===== config.mk =====
export PLATFORM = asap7
export DESIGN_NAME = riscv_trap_seq
export DESIGN_NICKNAME = d
export VERILOG_FILES = /design/src/rtl/riscv_trap_pkg.sv /design/src/rtl/riscv_trap_prio.sv /design/src/rtl/riscv_trap_seq.sv
export SDC_FILE = /design/constraint.sdc
export NUM_CORES = 1
export LEC_CHECK = 0
export ABC_CLOCK_PERIOD_IN_PS = 565
export BUFFER_PORTS_ARGS = -buffer_cell BUFx3_ASAP7_75t_R
export CAP_MARGIN = 10
export CORE_MARGIN = 1
export CORE_UTILIZATION = 45
export CORNER = TC
export DETAILED_ROUTE_END_ITERATION = 8
export MAX_ROUTING_LAYER = M5
export PLACE_DENSITY = 0.67
export SKIP_CTS_REPAIR_TIMING = 1
export SYNTH_ARGS = -nofsm -noshare
export SYNTH_HDL_FRONTEND = slang
export SYNTH_SLANG_ARGS = --single-unit

===== constraint.sdc =====
# times in ps, capacitances in fF
create_clock -name i_riscv_trapseq_clk -period 565 [get_ports i_riscv_trapseq_clk]
set_clock_uncertainty 20 [all_clocks]
set_input_delay 113 -clock i_riscv_trapseq_clk [delete_from_list [all_inputs] [get_ports i_riscv_trapseq_clk]]
set_output_delay 113 -clock i_riscv_trapseq_clk [all_outputs]
set_load 0.5 [all_outputs]

===== src/rtl/riscv_trap_pkg.sv =====
// riscv_trap_pkg
// Shared encodings for the trap sequencer: PC-select values, the request
// kinds that can cause a redirect, the sequencer FSM states and small
// decode helpers used by both the priority resolver and the sequencer.
package riscv_trap_pkg;

    // Next-PC source selected by the frontend mux
    typedef enum logic [1:0] {
        PC_NORM = 2'b00,
        PC_TVEC = 2'b01,
        PC_MEPC = 2'b10,
        PC_SEPC = 2'b11
    } pcsel_e;

    // Kind of redirect request; NONE means nothing pending
    typedef enum logic [2:0] {
        KIND_NONE = 3'd0,
        KIND_EXC  = 3'd1,
        KIND_IRQ  = 3'd2,
        KIND_MRET = 3'd3,
        KIND_SRET = 3'd4
    } kind_e;

    typedef enum logic [1:0] {
        ST_IDLE  = 2'd0,
        ST_WAIT  = 2'd1,
        ST_FLUSH = 2'd2
    } state_e;

    localparam int CNT_W = 4;

    // Trap entries go to the vector; returns go to the saved epc
    function automatic pcsel_e kind_to_pcsel(kind_e k);
        case (k)
            KIND_EXC, KIND_IRQ: return PC_TVEC;
            KIND_MRET:          return PC_MEPC;
            KIND_SRET:          return PC_SEPC;
            default:            return PC_NORM;
        endcase
    endfunction

    // Only trap entries update cause/epc/status
    function automatic logic kind_is_entry(kind_e k);
        return (k == KIND_EXC) || (k == KIND_IRQ);
    endfunction

endpackage


===== src/rtl/riscv_trap_prio.sv =====
// riscv_trap_prio
// Combinational fixed-priority resolver for simultaneous redirect requests:
// exception > interrupt > mret > sret.
// Ports:
//   gototrap_i  exception at commit
//   irq_i       pending enabled interrupt
//   ret_i       trap return request (1 = mret, 2 = sret, 0/3 = none)
//   kind_o      winning request kind, KIND_NONE when nothing requested
module riscv_trap_prio
    import riscv_trap_pkg::*;
(
    input  logic       gototrap_i,
    input  logic       irq_i,
    input  logic [1:0] ret_i,
    output kind_e      kind_o
);

    always_comb begin
        kind_o = KIND_NONE;
        if (gototrap_i)          kind_o = KIND_EXC;
        else if (irq_i)          kind_o = KIND_IRQ;
        else if (ret_i == 2'd1)  kind_o = KIND_MRET;
        else if (ret_i == 2'd2)  kind_o = KIND_SRET;
    end

endmodule


===== src/rtl/riscv_trap_seq.sv =====
// riscv_trap_seq
// Trap/return redirect sequencer. Accepts exception, interrupt and trap
// return requests, waits while the frontend is stalled, then issues a
// redirect: one cycle of pcsel (+ CSR write for trap entries) together with
// a flush that is held for FLUSH_CYCLES cycles. All outputs are registered.
// Ports:
//   i_riscv_trapseq_clk            clock
//   i_riscv_trapseq_rst            synchronous active-high reset
//   i_riscv_trapseq_gototrap       exception at commit
//   i_riscv_trapseq_irq            pending enabled interrupt
//   i_riscv_trapseq_returnfromtrap 1 = mret, 2 = sret, 0/3 = none
//   i_riscv_trapseq_icache_stall   frontend cannot take a redirect
//   o_riscv_trapseq_flush          flush earlier pipeline stages
//   o_riscv_trapseq_pcsel          next-PC source
//   o_riscv_trapseq_csr_we         trap-entry CSR commit pulse
//   o_riscv_trapseq_is_irq         qualifies csr_we: interrupt entry
//   o_riscv_trapseq_busy           sequencer not idle
module riscv_trap_seq
    import riscv_trap_pkg::*;
#(
    parameter int FLUSH_CYCLES = 2
) (
    input  logic       i_riscv_trapseq_clk,
    input  logic       i_riscv_trapseq_rst,
    input  logic       i_riscv_trapseq_gototrap,
    input  logic       i_riscv_trapseq_irq,
    input  logic [1:0] i_riscv_trapseq_returnfromtrap,
    input  logic       i_riscv_trapseq_icache_stall,
    output logic       o_riscv_trapseq_flush,
    output logic [1:0] o_riscv_trapseq_pcsel,
    output logic       o_riscv_trapseq_csr_we,
    output logic       o_riscv_trapseq_is_irq,
    output logic       o_riscv_trapseq_busy
);

    localparam logic [CNT_W-1:0] CNT_LOAD = CNT_W'(FLUSH_CYCLES - 1);

    state_e           state_q, state_d;
    kind_e            kind_q, kind_d;
    logic [CNT_W-1:0] cnt_q, cnt_d;
    logic             flush_q, flush_d;
    pcsel_e           pcsel_q, pcsel_d;
    logic             csr_we_q, csr_we_d;
    logic             is_irq_q, is_irq_d;
    logic             busy_q, busy_d;

    kind_e            req_kind;
    kind_e            fire_kind;

    riscv_trap_prio u_prio (
        .gototrap_i (i_riscv_trapseq_gototrap),
        .irq_i      (i_riscv_trapseq_irq),
        .ret_i      (i_riscv_trapseq_returnfromtrap),
        .kind_o     (req_kind)
    );

    always_comb begin
        state_d   = state_q;
        kind_d    = kind_q;
        cnt_d     = cnt_q;
        fire_kind = KIND_NONE;
        flush_d   = 1'b0;
        pcsel_d   = PC_NORM;
        csr_we_d  = 1'b0;
        is_irq_d  = 1'b0;

        case (state_q)
            ST_IDLE: begin
                if (req_kind != KIND_NONE) begin
                    if (i_riscv_trapseq_icache_stall) begin
                        state_d = ST_WAIT;
                        kind_d  = req_kind;
                    end else begin
                        fire_kind = req_kind;
                    end
                end
            end
            ST_WAIT: begin
                // A fresh exception is more urgent than whatever is parked;
                // other new requests are dropped while a redirect is pending.
                if (i_riscv_trapseq_gototrap) kind_d = KIND_EXC;
                if (!i_riscv_trapseq_icache_stall) fire_kind = kind_d;
            end
            ST_FLUSH: begin
                // Requests here come from instructions being flushed.
                if (cnt_q == '0) begin
                    state_d = ST_IDLE;
                    kind_d  = KIND_NONE;
                end else begin
                    cnt_d   = cnt_q - 1'b1;
                    flush_d = 1'b1;
                end
            end
            default: begin
                state_d = ST_IDLE;
                kind_d  = KIND_NONE;
            end
        endcase

        // Redirect launch: pcsel/csr_we only on this first flush cycle
        if (fire_kind != KIND_NONE) begin
            state_d  = ST_FLUSH;
            kind_d   = fire_kind;
            cnt_d    = CNT_LOAD;
            flush_d  = 1'b1;
            pcsel_d  = kind_to_pcsel(fire_kind);
            csr_we_d = kind_is_entry(fire_kind);
            is_irq_d = (fire_kind == KIND_IRQ);
        end

        busy_d = (state_d != ST_IDLE);
    end

    always_ff @(posedge i_riscv_trapseq_clk) begin
        if (i_riscv_trapseq_rst) begin
            state_q  <= ST_IDLE;
            kind_q   <= KIND_NONE;
            cnt_q    <= '0;
            flush_q  <= 1'b0;
            pcsel_q  <= PC_NORM;
            csr_we_q <= 1'b0;
            is_irq_q <= 1'b0;
            busy_q   <= 1'b0;
        end else begin
            state_q  <= state_d;
            kind_q   <= kind_d;
            cnt_q    <= cnt_d;
            flush_q  <= flush_d;
            pcsel_q  <= pcsel_d;
            csr_we_q <= csr_we_d;
            is_irq_q <= is_irq_d;
            busy_q   <= busy_d;
        end
    end

    assign o_riscv_trapseq_flush  = flush_q;
    assign o_riscv_trapseq_pcsel  = pcsel_q;
    assign o_riscv_trapseq_csr_we = csr_we_q;
    assign o_riscv_trapseq_is_irq = is_irq_q;
    assign o_riscv_trapseq_busy   = busy_q;

endmodule


==> results.cfg, run 1 <==
[routing]
dr.first_iter.drc_count = 23
drt-vias-per-instance = 5.871
number_of_remaining_drc_errors = 0
drt_wl_total_um = 178
detail_route.wl_per_cell_um = 1.271
detail-route-antenna-nets = 0
vias = 822
drt_pass1_iterations = 2

[critical_path]
cp_data_required_time_ps = 432
critPathLaunchType = flip-flop
worstPathArrival_ps = 173
crit_type = flip-flop to primary output
timing.critical_path.slowest_stage_cell = DFFHQNx1_ASAP7_75t_R
max_stage_delay_ps = 76
crit_path_max_fanout = 7
critical_path_cell_sequence = INVx2, BUFx3
worstPathBufferInverterCount = 2
cp_top_family = flip-flops
endpoint_kind = primary output
r2r_slack_ps = 265

[timing]
period_needed_ps = 306.0
fmaxAchievable_ghz = 3.268
hold_viol = 0
timing_worst_slew_pin_value_ps = 80.87
final.period_utilization_pct = 54.16
slew_violations = 0
setup_viol = 0
setup_slack_after_layout_ps = 259.0
slew-limit-headroom_pct = 74.73
finalSetupTns_ps = 0
grt_setup_unrepaired = no

[global_route]
grt_start_max_net_pins = 9
grt_pass1_vias = 716
track_usage_pct = 6.319
grt_overflow = 0
grt_first_pass_wirelength_um = 306

[logic_synthesis]
ys_warn_count = 1
synth.distinct_cells = 28
synth_top_cell_by_area = DFFHQNx1_ASAP7_75t_R
synth.net_count = 99
synth-seq-cells = 14
synthesis.area_per_instance_um2 = 0.1247
synthCells = 92
mappedNetlistArea_um2 = 11.47
synth_commonest_cells = 14 x DFFHQNx1_ASAP7_75t_R, 14 x INVx1_ASAP7_75t_R, 8 x NOR2x1_ASAP7_75t_R
seq_area_frac_synth_pct = 35.58
async_reset_ff_share_pct = 0
synth_flop_cell = DFFHQNx1_ASAP7_75t_R
synthTopCellsByArea = DFFHQNx1_ASAP7_75t_R 36%, NOR2x1_ASAP7_75t_R 6.1%, INVx1_ASAP7_75t_R 5.3%, AOI21x1_ASAP7_75t_R 5.1%, OA21x2_ASAP7_75t_R 4.4%
synth_top_cell_area_share_pct = 35.58

[clock_network]
cts_tree = built
cts.sink_count = 14
clk-insertion-delay-late_ps = 42
cts_inserted_buffers = 3
cts-htree-levels = 1
clockBufferDepth = 2
clk_root_buffer_cell = BUFx2_ASAP7_75t_R
cts.clk_slew.worst_paths_ps = 25

[floorplan]
initial_utilization_pct = 47.01
number_of_standard_cell_rows_in_the_floorplan = 18
ioPinCount = 13
floorplan.die.width_um = 7.049
chipHeight_um = 7.049
core_region_area_um2 = 24.41
floorplan.die_area_um2 = 49.69

[power_and_ir_drop]
p_seq_share_pct = 51.6
combPwrFrac_pct = 26.8
internal-power_mw = 0.04676
switching_share_pct = 30.29
switching_power_mw = 0.02033
clkPwrFrac_pct = 21.6
cellPowerDensity_mw_per_mm2 = 4970
peakVddDrop_uv = 2206
total_leakage_power_nw = 11.26

[finish]
flow.area_growth_from_synthesis_pct = 17.67
number_of_nets_at_the_end_of_the_flow = 113
num_antenna_cells = 0
drive_above_1_share_pct = 36.54

[placement]
port_buffers = 12
place_congestion = 0.4914
place.detailed.hpwl_um = 142.7
detailedPlace.worstSlack_ps = 223.6

[job]
timing.max_cap.violations = 0

[worst_hold_path]
hold_wc_path_type = flip-flop to flip-flop

[outcome]
outcome = finished clean
==> sequential cells by signal (all words and copies together) (netlist names) <==
register,count
cnt_q,4
kind_q,3
o_riscv_trapseq_busy,1
o_riscv_trapseq_csr_we,1
o_riscv_trapseq_flush,1
o_riscv_trapseq_is_irq,1
o_riscv_trapseq_pcsel,2
state_q,1
==> worst paths after layout <==
path / start / end / depth (start not counted)
min: cnt_q[3] / cnt_q[3] / 2
max: o_riscv_trapseq_flush / o_riscv_trapseq_flush / 2
min reg2reg: cnt_q[3] / cnt_q[3] / 2
max reg2reg: state_q[0] / cnt_q[1] / 5
==> kinds of logic (layout without fill, tap and decap cells) <==
logic type | after synthesis | after routing | synth area share [%]
and+or+nand+nor | 33 | 33 | 28.21
AOI/OAI and AO/OA | 24 | 24 | 23.63
buffers and inverters | 18 | 30 | 8.386
DFF | 14 | 14 | 35.58
xor gates and xnor gates | 3 | 3 | 4.193
==> layout by cell type (no fill, tap or decap), types with 2 or more instances in the layout <==
master                count
INVx1_ASAP7_75t_R        14
AO21x1_ASAP7_75t_R        4
NOR2x1_ASAP7_75t_R        8
OR3x1_ASAP7_75t_R         4
NAND2x1_ASAP7_75t_R       3
AND4x1_ASAP7_75t_R        2
XOR2x2_ASAP7_75t_R        2
AND2x2_ASAP7_75t_R        5
DFFHQNx1_ASAP7_75t_R     14
AND4x2_ASAP7_75t_R        4
OAI21x1_ASAP7_75t_R       4
AO32x1_ASAP7_75t_R        2
AOI21x1_ASAP7_75t_R       5
AND3x1_ASAP7_75t_R        2
BUFx3_ASAP7_75t_R        12
BUFx2_ASAP7_75t_R         3
OA21x2_ASAP7_75t_R        5
==> worst register-to-register path, stage delays in order (launching register included) <==
cell and delay, ps:
DFFHQNx1_ASAP7_75t_R 84, NAND2x2_ASAP7_75t_R 31, NOR2x1_ASAP7_75t_R 13, AO32x1_ASAP7_75t_R 48, OAI21x1_ASAP7_75t_R 48, AND4x2_ASAP7_75t_R 47
==> per-layer routing <==
metal | track usage [%] | wire, um | up-vias
M3 | 8.291 | 82 | 45
M2 | 11.79 | 78 | 429
M1 | - | - | 341
M5 | 2.133 | 4 | 0
M7 | - | 0 | -
M6 | - | 0 | 0
M4 | 1.753 | 12 | 7
==> power by group through the flow <==
stage | clock, mW | combinational (mW) | sequential (mW)
2_1_floorplan | 0 | 0.0153 | 0.0351
3_3_place_gp | 0 | 0.0179 | 0.0359
3_5_place_dp | 0 | 0.0180 | 0.0359
4_1_cts | 0.0148 | 0.0180 | 0.0346
5_1_grt | 0.0156 | 0.0190 | 0.0348
6_report | 0.0145 | 0.0180 | 0.0346
==> per-stage QoR <==
step                      hold slack (ps)  cell area [um2]  instances  util, %  power (mW)
after floorplan                     41.72            11.47         92        -     0.05037
final                               45.96            13.50        140    55.32     0.06710
after global routing                49.29            13.50        140    55.32     0.06939
after CTS                           46.66            13.50        140    55.32     0.06743
after global placement              45.29            13.28        137    54.42     0.05373
after detailed placement            47.22            13.28        137    54.42     0.05389
==> final cells by class <==
| type | instances | area, um2 |
|---|---|---|
| flip-flops and latches | 14 | 4.082 |
| inverters | 15 | 0.6707 |
| fillers | 125 | 10.91 |
| repair buffers | 12 | 1.050 |
| multi-input cells | 60 | 6.430 |
| well taps | 36 | 1.050 |
| clock buffers | 3 | 0.2187 |
Note: power is estimated with default switching activity, not from simulation.
==> inputs of run 2 (changes only) <==
--- a/config.mk
+++ b/config.mk
@@ -5,7 +5,7 @@
 export SDC_FILE = /design/constraint.sdc
 export NUM_CORES = 1
 export LEC_CHECK = 0
-export ABC_CLOCK_PERIOD_IN_PS = 565
+export ABC_CLOCK_PERIOD_IN_PS = 255
 export BUFFER_PORTS_ARGS = -buffer_cell BUFx3_ASAP7_75t_R
 export CAP_MARGIN = 10
 export CORE_MARGIN = 1
@@ -13,7 +13,7 @@
 export CORNER = TC
 export DETAILED_ROUTE_END_ITERATION = 8
 export MAX_ROUTING_LAYER = M5
-export PLACE_DENSITY = 0.67
+export PLACE_DENSITY = 0.69
 export SKIP_CTS_REPAIR_TIMING = 1
 export SYNTH_ARGS = -nofsm -noshare
 export SYNTH_HDL_FRONTEND = slang
==> constraint.sdc (replaced) <==
# times in ps, capacitances in fF
create_clock -name i_riscv_trapseq_clk -period 255 [get_ports i_riscv_trapseq_clk]
set_clock_uncertainty 20 [all_clocks]
set_input_delay 51 -clock i_riscv_trapseq_clk [delete_from_list [all_inputs] [get_ports i_riscv_trapseq_clk]]
set_output_delay 51 -clock i_riscv_trapseq_clk [all_outputs]
set_load 0.5 [all_outputs]
==> run 2 against run 1 <==
  * Highest routed layer unchanged
  * Non-clock buffer count up 20
  * Clock-buffer cell count up 1
  * Setup slack worse by 270 ps
  * Critical path depth up 3
  * Total power rose to 2.5 times the previous value
  * The flow now finishes with violations (negative setup slack)
==> results.cfg, run 2 (synthesis gave the netlist of run 1 again) <==
[outcome]
outcome = finished, violations left
violations = negative setup slack

[timing]
hold_viol = 0
grt_setup_unrepaired = yes
finalSetupTns_ps = -43.05
setup_viol = 7
slew_violations = 0
slew-limit-headroom_pct = 82.75
final.period_utilization_pct = 104.9
setup_slack_after_layout_ps = -12.40
hold-worst-slack_ps = 13.19
period_needed_ps = 267.4
timing_worst_slew_pin_value_ps = 55.20
fmaxAchievable_ghz = 3.740

[routing]
drt_pass1_iterations = 2
dr.first_iter.drc_count = 15
drt-vias-per-instance = 5.460
detail-route-antenna-nets = 0
drt_wl_total_um = 205
number_of_remaining_drc_errors = 0
vias = 879
detail_route.wl_per_cell_um = 1.273

[clock_network]
clk_root_buffer_cell = BUFx2_ASAP7_75t_R
cts.sink_count = 14
cts-htree-levels = 1
clockBufferDepth = 2
cts_inserted_buffers = 3
cts_tree = built
cts.clk_slew.worst_paths_ps = 27
clk-insertion-delay-late_ps = 43

[power_and_ir_drop]
cellPowerDensity_mw_per_mm2 = 10970
peakVddDrop_uv = 4255
total_leakage_power_nw = 14.73
power_consumption_mw = 0.1706

[finish]
max_flop_register = cnt_q
post_layout_nonfiller_instances = 161
num_antenna_cells = 0
drive_above_1_share_pct = 49.60
layout_common_cells = 30 x BUFx3_ASAP7_75t_R, 14 x INVx1_ASAP7_75t_R, 13 x DFFHQNx1_ASAP7_75t_R
end_of_flow_core_utilization_pct = 63.74
flow.area_growth_from_synthesis_pct = 35.58
largest_reg_flops = 4
number_of_nets_at_the_end_of_the_flow = 133
most_common_cell_after_layout_fill_and_taps_aside = BUFx3_ASAP7_75t_R

[global_route]
grt_start_max_net_pins = 9
track_usage_pct = 6.510
grt_overflow = 0
grt_first_pass_wirelength_um = 320
grt_pass1_vias = 822

[critical_path]
worstPathArrival_ps = 278
crit-reg2reg-capture = o_riscv_trapseq_pcsel[0]
worst_r2r_path_depth = 5
cp_data_required_time_ps = 266
rr_startpoint = state_q[0]
max_stage_delay_ps = 74
crit_path_max_fanout = 5
endpoint_kind = flip-flop
setup.worst_path.start = state_q[0]
timing.critical_path.slowest_stage_cell = DFFHQNx2_ASAP7_75t_R
crit_type = flip-flop to flip-flop
r2r_slack_ps = -12
crit_path_end = o_riscv_trapseq_pcsel[0]
critical_path_cell_sequence = BUFx6f, OR4x2, AO21x2, XOR2x2, AO32x1
critPathLaunchType = flip-flop

[placement]
port_buffers = 12
place.detailed.instances = 154
place.detailed.hpwl_um = 163.5
place_congestion = 0.5191

[floorplan]
chipHeight_um = 7.049
number_of_standard_cell_rows_in_the_floorplan = 18
floorplan.die.width_um = 7.049
ioPinCount = 13
floorplan.die_area_um2 = 49.69
core_region_area_um2 = 24.41
initial_utilization_pct = 47.01

[worst_hold_path]
hold_wc_path_type = input pin to flip-flop

[job]
timing.max_cap.violations = 0
==> run 2: cell count changes in the layout (fill, tap and decap cells not counted), sizes merged <==
cell  delta
BUF     +21
==> run 2: stage by stage <==
stage	setup slack, ps	cell area, um2
after floorplan	-17.71	11.49
after global placement	-16.98	14.83
after detailed placement	-17.34	14.83
after CTS	-17.54	15.16
after global routing	-17.96	15.56
final	-12.40	15.56
==> run 2: worst min path at each step <==
stage | startpoint | to | slack [ps] | cells after the start
after floorplan | cnt_q[3] | cnt_q[3] | 42 | 2
after global placement | cnt_q[3] | cnt_q[3] | 47 | 2
after detailed placement | cnt_q[3] | cnt_q[3] | 46 | 2
after CTS | i_riscv_trapseq_rst | cnt_q[0] | -3 | 2
after global routing | i_riscv_trapseq_rst | cnt_q[0] | 14 | 3
final | i_riscv_trapseq_rst | cnt_q[0] | 13 | 3
==> run 2: worst max-delay path: cells and delay by family (launching register included) <==
kind                   cells  cell delay, ps
AND/OR/NAND/NOR            1              42
buffers and inverters      1              27
AO/OA/AOI/OAI              2              56
XOR/XNOR                   1              35
flip-flops                 1              74
==> run 2: layout make-up <==
type | count | area (um2)
Clock buffer | 4 | 0.3353
Fill cell | 132 | 8.850
Inverter | 15 | 0.6707
Timing Repair Buffer | 32 | 2.843
Multi-Input combinational cell | 60 | 6.561
Tap cell | 36 | 1.050
Sequential cell | 14 | 4.097
==> run 2: where the power goes <==
group          leakage [nW]  total [mW]  switching (mW)  internal, mW
clock network         0.341      0.0411          0.0218        0.0192
registers              3.18      0.0751         0.00348        0.0716
logic                  11.2      0.0544          0.0247        0.0298
total                  14.7       0.171          0.0499         0.121
==> run 2: metal layers <==
| layer | routed length [um] | track usage, % | share of wire, % |
|---|---|---|---|
| M3 | 100 | 9.885 | 49 |
| M2 | 92 | 11.42 | 45 |
| M7 | 0 | - | 0 |
| M4 | 8 | 1.669 | 3.9 |
| M6 | 0 | - | 0 |
| M5 | 3 | 1.365 | 1.5 |
==> inputs of run 3 (changes only) <==
--- a/config.mk
+++ b/config.mk
@@ -13,7 +13,7 @@
 export CORNER = TC
 export DETAILED_ROUTE_END_ITERATION = 8
 export MAX_ROUTING_LAYER = M5
-export PLACE_DENSITY = 0.69
+export PLACE_DENSITY = 0.79
 export SKIP_CTS_REPAIR_TIMING = 1
 export SYNTH_ARGS = -nofsm -noshare
 export SYNTH_HDL_FRONTEND = slang
==> run 3 against run 2 <==
  * The flow still finishes with violations (negative setup slack)
  * Combinational power down 7.4%
  * Via count down 2.2%
  * Die area unchanged
  * Critical path type unchanged
  * Critical endpoint unchanged
  * Largest power group unchanged
==> results.cfg, run 3 (synthesis gave the netlist of run 1 again) <==
[finish]
largest_reg_flops = 4
layout.cell_area.non_filler_um2 = 15.08
num_antenna_cells = 0
most_common_cell_after_layout_fill_and_taps_aside = BUFx3_ASAP7_75t_R
flow.area_growth_from_synthesis_pct = 31.39
n_fill_cell = 138
end_of_flow_core_utilization_pct = 61.77
number_of_nets_at_the_end_of_the_flow = 129
layout_common_cells = 26 x BUFx3_ASAP7_75t_R, 14 x INVx1_ASAP7_75t_R, 14 x DFFHQNx1_ASAP7_75t_R
drive_above_1_share_pct = 46.67
max_flop_register = cnt_q

[routing]
vias = 860
detail_route.wl_per_cell_um = 1.263
detail-route-antenna-nets = 0
drt_pass1_iterations = 3
number_of_remaining_drc_errors = 0
drt_wl_total_um = 197
drt-vias-per-instance = 5.513
dr.first_iter.drc_count = 7

[timing]
period_needed_ps = 264.8
setup_viol = 7
finalSetupTns_ps = -33.81
final.period_utilization_pct = 103.8
grt_setup_unrepaired = yes
slew-limit-headroom_pct = 82.11
setup_slack_after_layout_ps = -9.815
timing_worst_slew_pin_value_ps = 57.25
hold_viol = 0
slew_violations = 0
fmaxAchievable_ghz = 3.776

[clock_network]
clk-insertion-delay-late_ps = 42
cts_inserted_buffers = 3
cts_tree = built
clk_root_buffer_cell = BUFx2_ASAP7_75t_R
cts.sink_count = 14
cts-htree-levels = 1
cts.clk_slew.worst_paths_ps = 24
clockBufferDepth = 2

[critical_path]
worstPathBufferInverterCount = 0
critical_path_cell_sequence = NAND2x2, OR5x1, AO21x2, XOR2x2, AO32x1
crit_type = flip-flop to flip-flop
crit_path_max_fanout = 5
cp_data_required_time_ps = 265
critPathLaunchType = flip-flop
r2r_slack_ps = -10
worst_r2r_path_depth = 5
rr_startpoint = o_riscv_trapseq_flush
timing.critical_path.slowest_stage_cell = DFFHQNx1_ASAP7_75t_R
worstPathArrival_ps = 275
max_stage_delay_ps = 76
endpoint_kind = flip-flop
cp_top_family = flip-flops
crit-reg2reg-capture = o_riscv_trapseq_pcsel[0]

[floorplan]
ioPinCount = 13
number_of_standard_cell_rows_in_the_floorplan = 18
initial_utilization_pct = 47.01
floorplan.die_area_um2 = 49.69
floorplan.die.width_um = 7.049
core_region_area_um2 = 24.41
chipHeight_um = 7.049

[placement]
port_buffers = 12
place_congestion = 0.5018
detailed_place.area_um2 = 14.48
place.detailed.hpwl_um = 163.4
detailedPlace.worstSlack_ps = -17.59

[global_route]
grt_overflow = 0
track_usage_pct = 6.702
grt_pass1_vias = 834
grt_start_max_net_pins = 8
grt_first_pass_wirelength_um = 332

[job]
timing.max_cap.violations = 0

[worst_hold_path]
hold_wc_path_type = input pin to flip-flop
timing.hold.worst.start = i_riscv_trapseq_rst
hold_path_depth = 3
worstHoldEndpoint = o_riscv_trapseq_busy

[power_and_ir_drop]
peakVddDrop_uv = 4129
total_leakage_power_nw = 14.08
cellPowerDensity_mw_per_mm2 = 10450

[outcome]
violations = negative setup slack
outcome = finished, violations left
[run 3: cell types whose count changed in the layout (fill, tap and decap cells not counted)]
cell	previous run	this run
BUFx3_ASAP7_75t_R	30	26
BUFx4f_ASAP7_75t_R	1	0
DFFHQNx1_ASAP7_75t_R	13	14
DFFHQNx2_ASAP7_75t_R	1	0
[run 3: per-layer routing]
| layer | global-route usage, % | up-vias | wire length [um] |
|---|---|---|---|
| M7 | - | - | 0 |
| M6 | - | 0 | 0 |
| M5 | 1.706 | 0 | 5 |
| M4 | 1.836 | 8 | 11 |
| M3 | 10.33 | 28 | 97 |
| M2 | 11.21 | 451 | 83 |
| M1 | - | 373 | - |
[run 3: worst max-delay path by stage]
stage	from	end	slack, ps	depth (start not counted)
after CTS	o_riscv_trapseq_flush	o_riscv_trapseq_pcsel[0]	-16	5
after floorplan	o_riscv_trapseq_flush	cnt_q[1]	-18	6
after global placement	o_riscv_trapseq_flush	o_riscv_trapseq_pcsel[0]	-13	5
after global routing	state_q[0]	o_riscv_trapseq_pcsel[1]	-17	6
after detailed placement	o_riscv_trapseq_flush	o_riscv_trapseq_pcsel[0]	-18	5
final	o_riscv_trapseq_flush	o_riscv_trapseq_pcsel[0]	-10	5
[run 3: per-stage QoR]
stage,cells,hold WS [ps],total power [mW]
finish,156,16.13,0.1576
global route,156,16.33,0.1618
CTS,153,0.06894,0.1559
detailed placement,150,45.40,0.1267
global placement,150,45.64,0.1259
floorplan,92,41.72,0.1118
[run 3: power by group]
part | switching (mW) | internal (mW) | total (mW)
Sequential | 0.00388 | 0.0715 | 0.0754
Combinational | 0.0237 | 0.0267 | 0.0504
Clock | 0.0196 | 0.0122 | 0.0318
[run 3: worst register-to-register path: cells and delay by family, from the launching register on]
| kind | cells | stage delay (ps) |
|---|---|---|
| AO/OA/AOI/OAI | 2 | 58 |
| XOR/XNOR | 1 | 36 |
| flip-flops | 1 | 76 |
| AND/OR/NAND/NOR | 2 | 64 |
[run 3: final cells by class]
class,count,area (um2),area share [%]
repair buffers,28,2.493,16.54
flip-flops and latches,14,4.082,27.08
multi-input cells,60,6.561,43.52
inverters,15,0.6707,4.449
clock buffers,3,0.2187,1.451
well taps,36,1.050,6.963
